## src/rtl/uart_pkg.sv

```systemverilog
// Shared UART types and widths for the receiver and transmitter.
package uart_pkg;

    localparam int UART_DATA_BITS = 8;

    typedef enum logic [1:0] {IDLE, START, DATA, STOP} rx_state_t;
    typedef enum logic [1:0] {TX_IDLE, TX_START, TX_DATA, TX_STOP} tx_state_t;

endpackage

```

## src/rtl/bit_sync.sv

```systemverilog
// Two-flop synchronizer for an asynchronous single-bit input.
module bit_sync #(
    parameter logic RESET_VAL = 1'b1
) (
    input  logic clk,
    input  logic reset,
    input  logic d,
    output logic q
);

    logic meta;

    always_ff @(posedge clk or negedge reset) begin
        if (!reset) begin
            meta <= RESET_VAL;
            q    <= RESET_VAL;
        end else begin
            meta <= d;
            q    <= meta;
        end
    end

endmodule

```

## src/rtl/uart_rx.sv

```systemverilog
// 8N1 UART receiver with oversampled mid-bit sampling and a one-entry
// valid/ready holding register; flags framing errors and overruns.
module uart_rx
    import uart_pkg::*;
#(
    parameter int OVERSAMPLE = 16
) (
    input  logic                      clk,
    input  logic                      reset,
    input  logic                      stick,
    input  logic                      rx_in,
    output logic [UART_DATA_BITS-1:0] rx_data,
    output logic                      rx_valid,
    input  logic                      rx_ready,
    output logic                      rx_busy,
    output logic                      frame_err,
    output logic                      overrun
);

    localparam int OS_W = $clog2(OVERSAMPLE);
    localparam logic [OS_W-1:0] OS_LAST = OS_W'(OVERSAMPLE - 1);
    localparam logic [OS_W-1:0] OS_HALF = OS_W'(OVERSAMPLE / 2 - 1);
    localparam logic [2:0]      BIT_LAST = 3'(UART_DATA_BITS - 1);

    rx_state_t                 state;
    logic [OS_W-1:0]           os_cnt;
    logic [2:0]                bit_cnt;
    logic [UART_DATA_BITS-1:0] shift;
    logic                      stick_prev;
    logic                      rx_s;
    logic                      tick;
    logic                      stop_sample;

    bit_sync #(.RESET_VAL(1'b1)) u_sync (
        .clk   (clk),
        .reset (reset),
        .d     (rx_in),
        .q     (rx_s)
    );

    always_comb begin
        tick        = stick && !stick_prev;
        stop_sample = tick && (state == STOP) && (os_cnt == OS_LAST);
    end

    always_ff @(posedge clk or negedge reset) begin
        if (!reset) begin
            state      <= IDLE;
            os_cnt     <= '0;
            bit_cnt    <= '0;
            shift      <= '0;
            stick_prev <= 1'b0;
            rx_data    <= '0;
            rx_valid   <= 1'b0;
            rx_busy    <= 1'b0;
            frame_err  <= 1'b0;
            overrun    <= 1'b0;
        end else begin
            stick_prev <= stick;
            rx_busy    <= (state != IDLE);
            frame_err  <= 1'b0;
            overrun    <= 1'b0;

            if (tick) begin
                case (state)
                    IDLE: begin
                        if (!rx_s) begin
                            state  <= START;
                            os_cnt <= '0;
                        end
                    end
                    START: begin
                        if (os_cnt == OS_HALF) begin
                            if (!rx_s) begin
                                state   <= DATA;
                                os_cnt  <= '0;
                                bit_cnt <= '0;
                            end else begin
                                state <= IDLE;
                            end
                        end else begin
                            os_cnt <= os_cnt + 1'b1;
                        end
                    end
                    DATA: begin
                        if (os_cnt == OS_LAST) begin
                            shift  <= {rx_s, shift[UART_DATA_BITS-1:1]};
                            os_cnt <= '0;
                            if (bit_cnt == BIT_LAST) state <= STOP;
                            else                     bit_cnt <= bit_cnt + 1'b1;
                        end else begin
                            os_cnt <= os_cnt + 1'b1;
                        end
                    end
                    STOP: begin
                        // Stop sampled at mid-bit so back-to-back frames keep margin.
                        if (os_cnt == OS_LAST) begin
                            state     <= IDLE;
                            os_cnt    <= '0;
                            frame_err <= !rx_s;
                        end else begin
                            os_cnt <= os_cnt + 1'b1;
                        end
                    end
                    default: state <= IDLE;
                endcase
            end

            if (stop_sample && rx_s) begin
                if (!rx_valid || rx_ready) begin
                    rx_data  <= shift;
                    rx_valid <= 1'b1;
                end else begin
                    overrun <= 1'b1;
                end
            end else if (rx_valid && rx_ready) begin
                rx_valid <= 1'b0;
            end
        end
    end

endmodule

```

## config.mk

```make
export PLATFORM = ihp-sg13g2
export DESIGN_NAME = uart_rx
export DESIGN_NICKNAME = d
export VERILOG_FILES = /design/src/rtl/uart_pkg.sv /design/src/rtl/bit_sync.sv /design/src/rtl/uart_rx.sv
export SDC_FILE = /design/constraint.sdc
export NUM_CORES = 1
export LEC_CHECK = 0
export ABC_CLOCK_PERIOD_IN_PS = 1400
export BUFFER_PORTS_ARGS = -buffer_cell sg13g2_buf_4
export CAP_MARGIN = 20
export CORE_MARGIN = 22
export CORE_UTILIZATION = 37
export CTS_CLUSTER_DIAMETER = 120
export DETAILED_ROUTE_END_ITERATION = 16
export GPL_TIMING_DRIVEN = 0
export PLACE_DENSITY = 0.62
export SYNTH_ARGS = -nofsm -noshare
export SYNTH_HDL_FRONTEND = slang
export SYNTH_SLANG_ARGS = --single-unit
```

## constraint.sdc

```tcl
create_clock -name clk -period 1.4 [get_ports clk]
set_clock_uncertainty 0.15 [all_clocks]
set_input_delay 0.35 -clock clk [delete_from_list [all_inputs] [get_ports clk]]
set_output_delay 0.35 -clock clk [all_outputs]
set_load 0.01 [all_outputs]
```

==> results.tsv, run 1 <==
stage	metric	value	unit
yosys	number of synthesized register bits	32	
worst_setup_path	type of origin of the critical path	flop	
outcome	outcome	finished, final reports clean	
drt	via count	1046	
job	max-capacitance violation count	0	
clock_tree	hold buffer count at CTS	0	
pwr	static leakage	261	nW
worst_setup_path	Critical Path, Cell by Cell	nand3_1, o21ai_1, nand4_1, a21o_1	
timing	max_slew headroom	88.3	%
global_route	aggregate global-route resource usage	3.81	%
cells_and_area	share of layout cells above drive strength 1	20.0	%
yosys	post-synthesis compound-gate area fraction	7.80	%
yosys	dominant synthesized flop cell	dfrbpq_1	
pwr	PD cells	692	nW/um^2
pwr	clock network fraction of design power	20.5	%
worst_setup_path	Critical path origin	os_cnt[0]	
floorplanning	die width	128	um
floorplanning	Initial Util	37.5	%
pwr	Pint	1.73	mW
timing	Setup violations, final	0	
place	PortBufs	16	
clock_tree	CTS tree	built	
worst_setup_path	CP bufs+invs	0	
clock_tree	insertion delay to the later sink of the worst-skew pair	0.22	ns
drt	ANT nets after route	0	
drt	First-pass DRT Iterations	4	
worst_setup_path	Crit. End Element	flop	
timing	setup ws final	0.0764	ns
clock_tree	Root Buffer	buf_4	
drt	Metal3 Wirelength	1820	um
pwr	combinational share of power	11.5	%
worst_setup_path	worst-path maximum fanout	8	
timing	final hold viol count	0	
drt	Metal4 WL	76	um
cells_and_area	storage element area	1570	um^2
drt	Remaining DRCs	0	
cells_and_area	number of fill cells	406	
yosys	Simple-Gate Fraction of Synth Area	16.6	%
yosys	fraction of the yosys area taken by sequential cells	60.2	%
timing	fin crit share	94.5	%
yosys	Synth top cells by count	dfrbpq_1, mux2_1, o21ai_1	
timing	pins over their fanout limit	0	
clock_tree	CTS buffer count	9	
global_route	grt total ovfl	0	
timing	fin. max-slew vios	0	
cells_and_area	Ant. Diodes	0	
drt	wl on Metal2	2260	um
yosys	Yosys top cell area share	60.2	%
timing	Tmin final	1.32	ns
yosys	Synth area leader	dfrbpq_1	
yosys	multiplexer share of the synthesized area	11.8	%
worst_setup_path	WP data arrival	1.28	ns
cells_and_area	P&R area growth vs syn	18.1	%
pwr	net switching share of the total power	18.5	%
drt	DRT iter0 DRCs	66	
worst_setup_path	worst flop-to-flop path startpoint	os_cnt[0]	
place	dpl hpwl	3070	um
yosys	Ys Warns	1	
floorplanning	I/O pin count	17	
timing	unrepaired setup endpoints after global routing	false	
floorplanning	DIE AREA	16400	um^2
drt	DR vias/cell	6.54	
floorplanning	Tap Count	0	
worst_hold_path	worst hold path type	flop to flop	
yosys	Post-Synthesis Cell Area	2600	um^2
yosys	main combinational cell family by area after synthesis	simple AND/OR/NAND/NOR gates	
floorplanning	Core Area	6950	um^2
yosys	Post-Syn Nets	129	
drt	drt wl/cell	26.0	um
pwr	Tot Pwr	2.13	mW
clock_tree	CTS sink cnt	32	
worst_setup_path	kind of critical path	flop to flop	
yosys	Synth area leaders	dfrbpq_1, mux2_1, o21ai_1	
clock_tree	CTS clk-pin slew, worst paths	0.04	ns
cells_and_area	Layout Nets	167	
timing	Worst Max-Slew Pin Slew	0.294	ns
pwr	P_sw	0.393	mW
yosys	Cells after Synth	124	
worst_setup_path	Top Family by Delay on Critical Path	simple AND/OR/NAND/NOR gates	
timing	Fmax	756	MHz
yosys	most frequent cell after synthesis	dfrbpq_1	
pwr	Max rail drop VDD	3320	uV
floorplanning	die height	128	um
timing	Fin Setup TNS	0	ns
yosys	Mapped Avg Cell Area	21.0	um^2
floorplanning	cell row count	22	
yosys	Yosys cell types	28	
place	Place WS	-0.208	ns
global_route	first-pass GRT wire length	6550	um
drt	Total Wirelength	4160	um
worst_setup_path	critical path's slowest cell	dfrbpq_1	
timing	Hold Slack	0.0447	ns
worst_hold_path	min-delay src	u_sync.meta	
pwr	power share of the sequential group	68.0	%
global_route	initial antenna violation count	0	
global_route	largest net degree at the start of global routing	9	
worst_setup_path	Worst Path Required	1.36	ns
global_route	vias in the first global route	1049	
worst_setup_path	R2R setup slack	0.08	ns
clock_tree	Max Root-Sink Buffers	2	
cells_and_area	post-layout util	44.3	%
clock_tree	H-tree levels	3	
cells_and_area	area of the multi-input gates	958	um^2
yosys	xor-xnor portion of the synthesized cell area	0.558	%
place	routability cong.	0.482	
worst_setup_path	max incr delay on CP	0.26	ns
logic make-up after synthesis:
| group | after synthesis |
|---|---|
| and+or+nand+nor | 44 |
| DFF | 32 |
| AOI/OAI and AO/OA | 21 |
| muxes | 17 |
| buffers and inverters | 9 |
| xor gates and xnor gates | 1 |
stage by stage:
stage / cell area, um^2 / instances
after floorplan: 2600 / 124
after global placement: 2840 / 140
after detailed placement: 2890 / 148
after CTS: 3060 / 160
after global routing: 3080 / 160
final: 3080 / 160
layer usage:
metal / up-vias / track usage (%) / share of wire (%)
Metal1: 543 / - / -
Metal2: 479 / 10.3 / 54
Metal3: 24 / 5.58 / 44
Metal4: 0 / 0 / 1.8
Metal5: - / 0 / 0
cells in the final DEF (no fill, tap or decap), drive strengths merged:
| cell type | synthesis | final |
|---|---|---|
| xnor2 | 1 | 1 |
| buf | 3 | 39 |
| and3 | 2 | 2 |
| a221oi | 1 | 1 |
| or2 | 1 | 1 |
| a21oi | 7 | 7 |
| nand4 | 2 | 2 |
| dfrbpq | 32 | 32 |
| mux2 | 17 | 17 |
| and4 | 3 | 3 |
| nor2b | 5 | 5 |
| nand3 | 4 | 4 |
| or3 | 1 | 1 |
| nand2 | 9 | 9 |
| nor4 | 2 | 2 |
| a22oi | 2 | 2 |
| nor3 | 5 | 5 |
| inv | 6 | 6 |
| nor2 | 4 | 4 |
| o21ai | 10 | 10 |
| nand3b | 1 | 1 |
| nand2b | 3 | 3 |
| a21o | 1 | 1 |
| and2 | 2 | 2 |
repair_timing:
| action | 4_1_cts | 5_1_grt |
|---|---|---|
| setup buffers | 3 | 1 |
| gates resized for setup | 1 | 4 |
| pin swaps | 3 | 4 |
| setup endpoints to repair | 16 | 12 |
registers in the layout, summed over array words and instances (netlist names), 2 cells and up:
signal   flops
rx_data      8
shift        8
os_cnt       4
bit_cnt      3
state        2
area by class of cell:
| class | instances | area share, % |
|---|---|---|
| Sequential cell | 32 | 51.0 |
| Multi-Input combinational cell | 83 | 31.2 |
| Timing Repair Buffer | 28 | 11.6 |
| Clock buffer | 9 | 4.25 |
| Inverter | 6 | 1.06 |
| Buffer | 2 | 1.00 |
power by group through the flow:
| stage | clock (mW) | sequential [mW] | combinational (mW) |
|---|---|---|---|
| 6_report | 0.436 | 1.45 | 0.244 |
| 5_1_grt | 0.491 | 1.46 | 0.266 |
| 4_1_cts | 0.453 | 1.44 | 0.239 |
| 3_5_place_dp | 0 | 1.46 | 0.227 |
| 3_3_place_gp | 0 | 1.45 | 0.211 |
| 2_1_floorplan | 0 | 1.44 | 0.171 |
worst paths after layout:
check,to,cells past startpoint
setup / recovery,bit_cnt[0],4
min in group asynchronous,state[0],2
hold / removal,u_sync.q,0
hold reg to reg,u_sync.q,0
setup reg to reg,bit_cnt[0],4
max in group asynchronous,rx_data[4],3
No activity file was read; power rests on OpenSTA's default activity.
==> run 2, diff against run 1 <==
--- a/config.mk
+++ b/config.mk
@@ -13,7 +13,9 @@
 export CTS_CLUSTER_DIAMETER = 120
 export DETAILED_ROUTE_END_ITERATION = 16
 export GPL_TIMING_DRIVEN = 0
+export MAX_ROUTING_LAYER = Metal4
 export PLACE_DENSITY = 0.62
+export REMOVE_ABC_BUFFERS = 1
 export SYNTH_ARGS = -nofsm -noshare
 export SYNTH_HDL_FRONTEND = slang
 export SYNTH_SLANG_ARGS = --single-unit
==> run 2 against run 1 <==
Die area is the same. Critical path depth rose by 3. Global-route usage rose by 1.4 points. Setup slack got worse by 0.012 ns. Clock power is 0.9% lower.
==> results.tsv, run 2 (synthesis gave the netlist of run 1 again) <==
stage	metric	value	unit	change
outcome	outcome	finished, final reports clean		unchanged
pwr	power share of the sequential group	68.1	%	was 68.0%
cells_and_area	share of layout cells above drive strength 1	21.5	%	was 20.0%
pwr	P_sw	0.387	mW	was 0.393 mW
cells_and_area	Ant. Diodes	0		unchanged
clock_tree	CTS buffer count	9		unchanged
timing	max_slew headroom	89.3	%	was 88.3%
clock_tree	H-tree levels	3		unchanged
timing	Fmax	748	MHz	was 756 MHz
clock_tree	CTS tree	built		unchanged
worst_setup_path	WP data arrival	1.28	ns	about the same
global_route	aggregate global-route resource usage	5.24	%	was 3.81%
clock_tree	Max Root-Sink Buffers	2		unchanged
timing	pins over their fanout limit	0		unchanged
place	PortBufs	16		unchanged
pwr	static leakage	258	nW	was 261 nW
place	routability cong.	0.587		was 0.482
pwr	clock network fraction of design power	20.3	%	was 20.5%
worst_setup_path	Crit. End Element	flop		unchanged
drt	DRT iter0 DRCs	64		was 66
cells_and_area	number of fill cells	405		was 406
pwr	net switching share of the total power	18.1	%	was 18.5%
timing	fin. max-slew vios	0		unchanged
clock_tree	insertion delay to the later sink of the worst-skew pair	0.21	ns	was 0.22 ns
place	dpl hpwl	2950	um	was 3070 um
global_route	grt total ovfl	0		unchanged
timing	Tmin final	1.34	ns	was 1.32 ns
job	max-capacitance violation count	0		unchanged
cells_and_area	Layout Nets	170		was 167
drt	drt wl/cell	24.8	um	was 26.0 um
timing	Worst Max-Slew Pin Slew	0.269	ns	was 0.294 ns
drt	ANT nets after route	0		unchanged
floorplanning	Initial Util	37.5	%	unchanged
global_route	largest net degree at the start of global routing	9		unchanged
global_route	initial antenna violation count	0		unchanged
timing	Setup violations, final	0		unchanged
pwr	PD cells	687	nW/um^2	was 692 nW/um^2
global_route	vias in the first global route	1099		was 1049
drt	wl on Metal2	2330	um	was 2260 um
clock_tree	Root Buffer	buf_4		unchanged
worst_setup_path	Worst Path Required	1.35	ns	was 1.36 ns
clock_tree	hold buffer count at CTS	0		unchanged
timing	unrepaired setup endpoints after global routing	true		was false
floorplanning	Core Area	6950	um^2	unchanged
worst_hold_path	worst hold path type	flop to flop		unchanged
drt	Metal4 WL	27	um	was 76 um
drt	DR vias/cell	6.34		was 6.54
floorplanning	die height	128	um	unchanged
place	Placed Area	2860	um^2	was 2890 um^2
worst_setup_path	type of origin of the critical path	flop		unchanged
worst_setup_path	kind of critical path	flop to flop		unchanged
cells_and_area	most frequent cells in the layout	dfrbpq_1, buf_4, mux2_1		unchanged
drt	First-pass DRT Iterations	4		unchanged
drt	via count	1033		was 1046
drt	Remaining DRCs	0		unchanged
worst_setup_path	worst-path maximum fanout	8		unchanged
timing	Fin Setup TNS	0	ns	unchanged
timing	final hold viol count	0		unchanged
floorplanning	Tap Count	0		unchanged
pwr	combinational share of power	11.7	%	was 11.5%
pwr	Max rail drop VDD	4410	uV	was 3320 uV
timing	fin crit share	95.4	%	was 94.5%
clock_tree	CTS sink cnt	32		unchanged
cells_and_area	final instance area	3100	um^2	was 3080 um^2
drt	Total Wirelength	4040	um	was 4160 um
floorplanning	die width	128	um	unchanged
cells_and_area	P&R area growth vs syn	19.2	%	was 18.1%
drt	Metal3 Wirelength	1680	um	was 1820 um
global_route	first-pass GRT wire length	6660	um	was 6550 um
clock_tree	CTS clk-pin slew, worst paths	0.04	ns	about the same
cells_and_area	commonest non-fill, non-tap cell in the layout	dfrbpq_1		unchanged
pwr	Tot Pwr	2.13	mW	about the same
floorplanning	DIE AREA	16400	um^2	unchanged
pwr	Pint	1.75	mW	was 1.73 mW
floorplanning	I/O pin count	17		unchanged
cells_and_area	Largest regs	rx_data (8), shift (8), os_cnt (4)		unchanged
floorplanning	cell row count	22		unchanged
==> run 2: what timing repair did <==
| action | 4_1_cts | 5_1_grt |
|---|---|---|
| resized for setup | 0 | 8 |
| endpoints found under the setup margin | 16 | 17 |
| pin swaps | 3 | 2 |
| setup buffers | 4 | 4 |
==> run 2: final timing paths <==
kind / endpoint / depth (start not counted) / from / slack, ns
setup / recovery: rx_data[6] / 7 / os_cnt[3] / 0.06
hold / removal: u_sync.q / 0 / u_sync.meta / 0.05
setup reg to reg: rx_data[6] / 7 / os_cnt[3] / 0.06
hold reg to reg: u_sync.q / 0 / u_sync.meta / 0.05
max in group asynchronous: rx_data[5] / 4 / reset / 0.33
min in group asynchronous: bit_cnt[1] / 2 / reset / 0.31
==> run 2: power groups by stage <==
stage	logic (mW)	clock network, mW	registers [mW]
finish	0.249	0.432	1.45
CTS	0.233	0.449	1.44
global route	0.275	0.484	1.46
detailed placement	0.218	0	1.46
floorplan	0.155	0	1.44
global placement	0.196	0	1.46
==> run 2: final cells by class <==
class	count	area, um^2	share of cell area (%)
clock buffers	9	131	4.21
inverters	6	32.7	1.05
multi-input cells	83	958	30.9
flip-flops and latches	32	1570	50.8
repair buffers	33	406	13.1
==> run 2: through the flow <==
step / setup slack [ns] / utilization (%) / std cells / hold slack (ns)
finish: 0.0640 / 44.7 / 163 / 0.0453
global route: -0.00881 / 44.7 / 163 / 0.0539
CTS: 0.0221 / 43.8 / 159 / 0.0468
detailed placement: -0.475 / 41.1 / 146 / 0.0363
global placement: -0.353 / 40.2 / 137 / 0.0357
floorplan: -0.0657 / - / 121 / 0.0336
==> run 2: layer usage <==
metal	vias to the layer above	part of all wire [%]	global-route usage [%]
Metal1	550	-	-
Metal5	-	0	-
Metal3	9	42	5.89
Metal2	474	58	9.61
Metal4	0	0.67	0
==> run 2: worst max-delay path, cell delays in order (launching register included) <==
cell      delay [ns]
dfrbpq_2        0.20
buf_8           0.08
nand4_1         0.09
buf_2           0.12
nor4_2          0.18
nand3_1         0.15
buf_8           0.12
mux2_1          0.13
==> run 3, diff against run 2 <==
--- a/config.mk
+++ b/config.mk
@@ -15,7 +15,6 @@
 export GPL_TIMING_DRIVEN = 0
 export MAX_ROUTING_LAYER = Metal4
 export PLACE_DENSITY = 0.62
-export REMOVE_ABC_BUFFERS = 1
 export SYNTH_ARGS = -nofsm -noshare
 export SYNTH_HDL_FRONTEND = slang
 export SYNTH_SLANG_ARGS = --single-unit
==> run 3 against run 2 <==
Setup slack improved by 0.016 ns. Flip-flop and latch count stayed put. Sequential share of layout area is 0.21 points higher. Core utilization shrank 0.39 points. Sequential power hardly changed. Wire length rose by 2.6%. Cell area is 0.88% lower. Maximum frequency is 1.2% higher. Non-clock buffer count down 3.
==> results.tsv, run 3 (synthesis gave the netlist of run 1 again) <==
stage	metric	value	unit	change
worst_setup_path	Worst Path Required	1.36	ns	was 1.35 ns
global_route	grt total ovfl	0		unchanged
worst_setup_path	kind of critical path	flop to flop		unchanged
worst_setup_path	type of origin of the critical path	flop		unchanged
cells_and_area	post-layout util	44.3	%	was 44.7%
place	PortBufs	16		unchanged
place	routability cong.	0.592		was 0.587
timing	unrepaired setup endpoints after global routing	false		was true
floorplanning	I/O pin count	17		unchanged
timing	Setup violations, final	0		unchanged
worst_setup_path	worst flop-to-flop path startpoint	os_cnt[0]		was os_cnt[3]
pwr	Tot Pwr	2.13	mW	about the same
clock_tree	CTS tree	built		unchanged
timing	Fmax	757	MHz	was 748 MHz
drt	Total Wirelength	4140	um	was 4040 um
cells_and_area	number of fill cells	406		was 405
floorplanning	Core Area	6950	um^2	unchanged
worst_setup_path	Critical R2R Capture	bit_cnt[0]		was rx_data[6]
floorplanning	Initial Util	37.5	%	unchanged
floorplanning	DIE AREA	16400	um^2	unchanged
global_route	initial antenna violation count	0		unchanged
pwr	clock network fraction of design power	20.6	%	was 20.3%
timing	final hold viol count	0		unchanged
timing	Worst Max-Slew Pin Slew	0.291	ns	was 0.269 ns
timing	Hold Slack	0.0447	ns	was 0.0453 ns
floorplanning	Tap Count	0		unchanged
pwr	P_sw	0.395	mW	was 0.387 mW
job	max-capacitance violation count	0		unchanged
pwr	Pint	1.73	mW	was 1.75 mW
worst_setup_path	worst-path maximum fanout	8		unchanged
drt	DR vias/cell	6.53		was 6.34
worst_setup_path	WP data arrival	1.28	ns	about the same
drt	First-pass DRT Iterations	4		unchanged
global_route	aggregate global-route resource usage	5.30	%	was 5.24%
cells_and_area	P&R area growth vs syn	18.1	%	was 19.2%
drt	ANT nets after route	0		unchanged
drt	via count	1045		was 1033
cells_and_area	most frequent cells in the layout	dfrbpq_1, buf_4, mux2_1		unchanged
global_route	first-pass GRT wire length	6540	um	was 6660 um
pwr	power share of the sequential group	68.0	%	was 68.1%
timing	fin. max-slew vios	0		unchanged
clock_tree	CTS clk-pin slew, worst paths	0.04	ns	about the same
global_route	largest net degree at the start of global routing	9		unchanged
global_route	vias in the first global route	1059		was 1099
worst_hold_path	Hold Path Stages	0		unchanged
timing	Tmin final	1.32	ns	was 1.34 ns
timing	pins over their fanout limit	0		unchanged
drt	drt wl/cell	25.9	um	was 24.8 um
worst_setup_path	R2R cell count	4		was 7
place	dpl hpwl	3070	um	was 2950 um
pwr	static leakage	261	nW	was 258 nW
cells_and_area	Ant. Diodes	0		unchanged
timing	max_slew headroom	88.4	%	was 89.3%
clock_tree	insertion delay to the later sink of the worst-skew pair	0.22	ns	was 0.21 ns
cells_and_area	share of layout cells above drive strength 1	20.0	%	was 21.5%
pwr	combinational share of power	11.4	%	was 11.7%
timing	fin crit share	94.3	%	was 95.4%
clock_tree	H-tree levels	3		unchanged
clock_tree	Max Root-Sink Buffers	2		unchanged
cells_and_area	Layout Nets	167		was 170
cells_and_area	commonest non-fill, non-tap cell in the layout	dfrbpq_1		unchanged
worst_hold_path	min-delay src	u_sync.meta		unchanged
worst_setup_path	R2R setup slack	0.08	ns	was 0.06 ns
worst_hold_path	worst hold path type	flop to flop		unchanged
clock_tree	CTS buffer count	9		unchanged
drt	Remaining DRCs	0		unchanged
drt	DRT iter0 DRCs	54		was 64
pwr	Max rail drop VDD	3350	uV	was 4410 uV
floorplanning	cell row count	22		unchanged
pwr	net switching share of the total power	18.5	%	was 18.1%
floorplanning	die width	128	um	unchanged
floorplanning	die height	128	um	unchanged
cells_and_area	Largest regs	rx_data (8), shift (8), os_cnt (4)		unchanged
worst_setup_path	Crit. End Element	flop		unchanged
clock_tree	Root Buffer	buf_4		unchanged
worst_hold_path	WHS Endpoint	u_sync.q		unchanged
pwr	PD cells	692	nW/um^2	was 687 nW/um^2
clock_tree	CTS sink cnt	32		unchanged
outcome	outcome	finished, final reports clean		unchanged
clock_tree	hold buffer count at CTS	0		unchanged
==> run 3: cell count changes in the layout (fill, tap and decap cells not counted), sizes merged <==
cell / before / now
buf: 42 / 39
==> run 3: layer usage <==
layer	routed length, um	vias to the layer above	GRT usage, %
Metal1	-	542	-
Metal5	0	-	-
Metal3	1840	22	5.51
Metal2	2230	481	10.3
Metal4	72	0	0
==> run 3: repair_timing <==
item                       CTS  global route
gates resized for setup      1             4
setup endpoints to repair   16            12
pin swaps                    3             4
setup buffers                3             1
==> run 3: how the worst max path moves through the flow <==
stage,startpoint,endpoint,depth (start not counted)
after detailed placement,os_cnt[3],shift[6],5
after floorplan,stick,rx_data[0],5
after global placement,stick,rx_data[6],6
after CTS,os_cnt[3],rx_data[1],7
final,os_cnt[0],bit_cnt[0],4
after global routing,os_cnt[0],bit_cnt[0],4
==> run 3: power groups by stage <==
stage / registers [mW] / logic (mW) / clock network [mW]
after global placement: 1.45 / 0.211 / 0
after detailed placement: 1.46 / 0.227 / 0
after CTS: 1.44 / 0.239 / 0.453
final: 1.45 / 0.243 / 0.438
after global routing: 1.46 / 0.266 / 0.493
after floorplan: 1.44 / 0.171 / 0
==> run 3: layout make-up <==
| type | count | area (um^2) | share of cell area [%] |
|---|---|---|---|
| sequential | 32 | 1570 | 51.0 |
| multi-input combinational | 83 | 958 | 31.2 |
| timing repair buffer | 28 | 356 | 11.6 |
| clock buffer | 9 | 131 | 4.25 |
| inverter | 6 | 32.7 | 1.06 |
| buffer | 2 | 30.8 | 1.00 |
==> run 3: critical path, stage by stage (launching register included) <==
cell	delay [ns]
dfrbpq_1	0.25
nand3_1	0.25
o21ai_1	0.26
nand4_1	0.16
a21o_1	0.14
==> run 3: metrics by stage <==
step                      TNS (ns)  std cells  instance area, um^2  setup slack, ns
after floorplan                  0        124                 2600            0.129
after global placement       -1.07        140                 2840          -0.0724
after detailed placement     -2.98        148                 2890           -0.208
after CTS                        0        160                 3060          0.00396
after global routing             0        160                 3080          0.00514
final                            0        160                 3080           0.0798
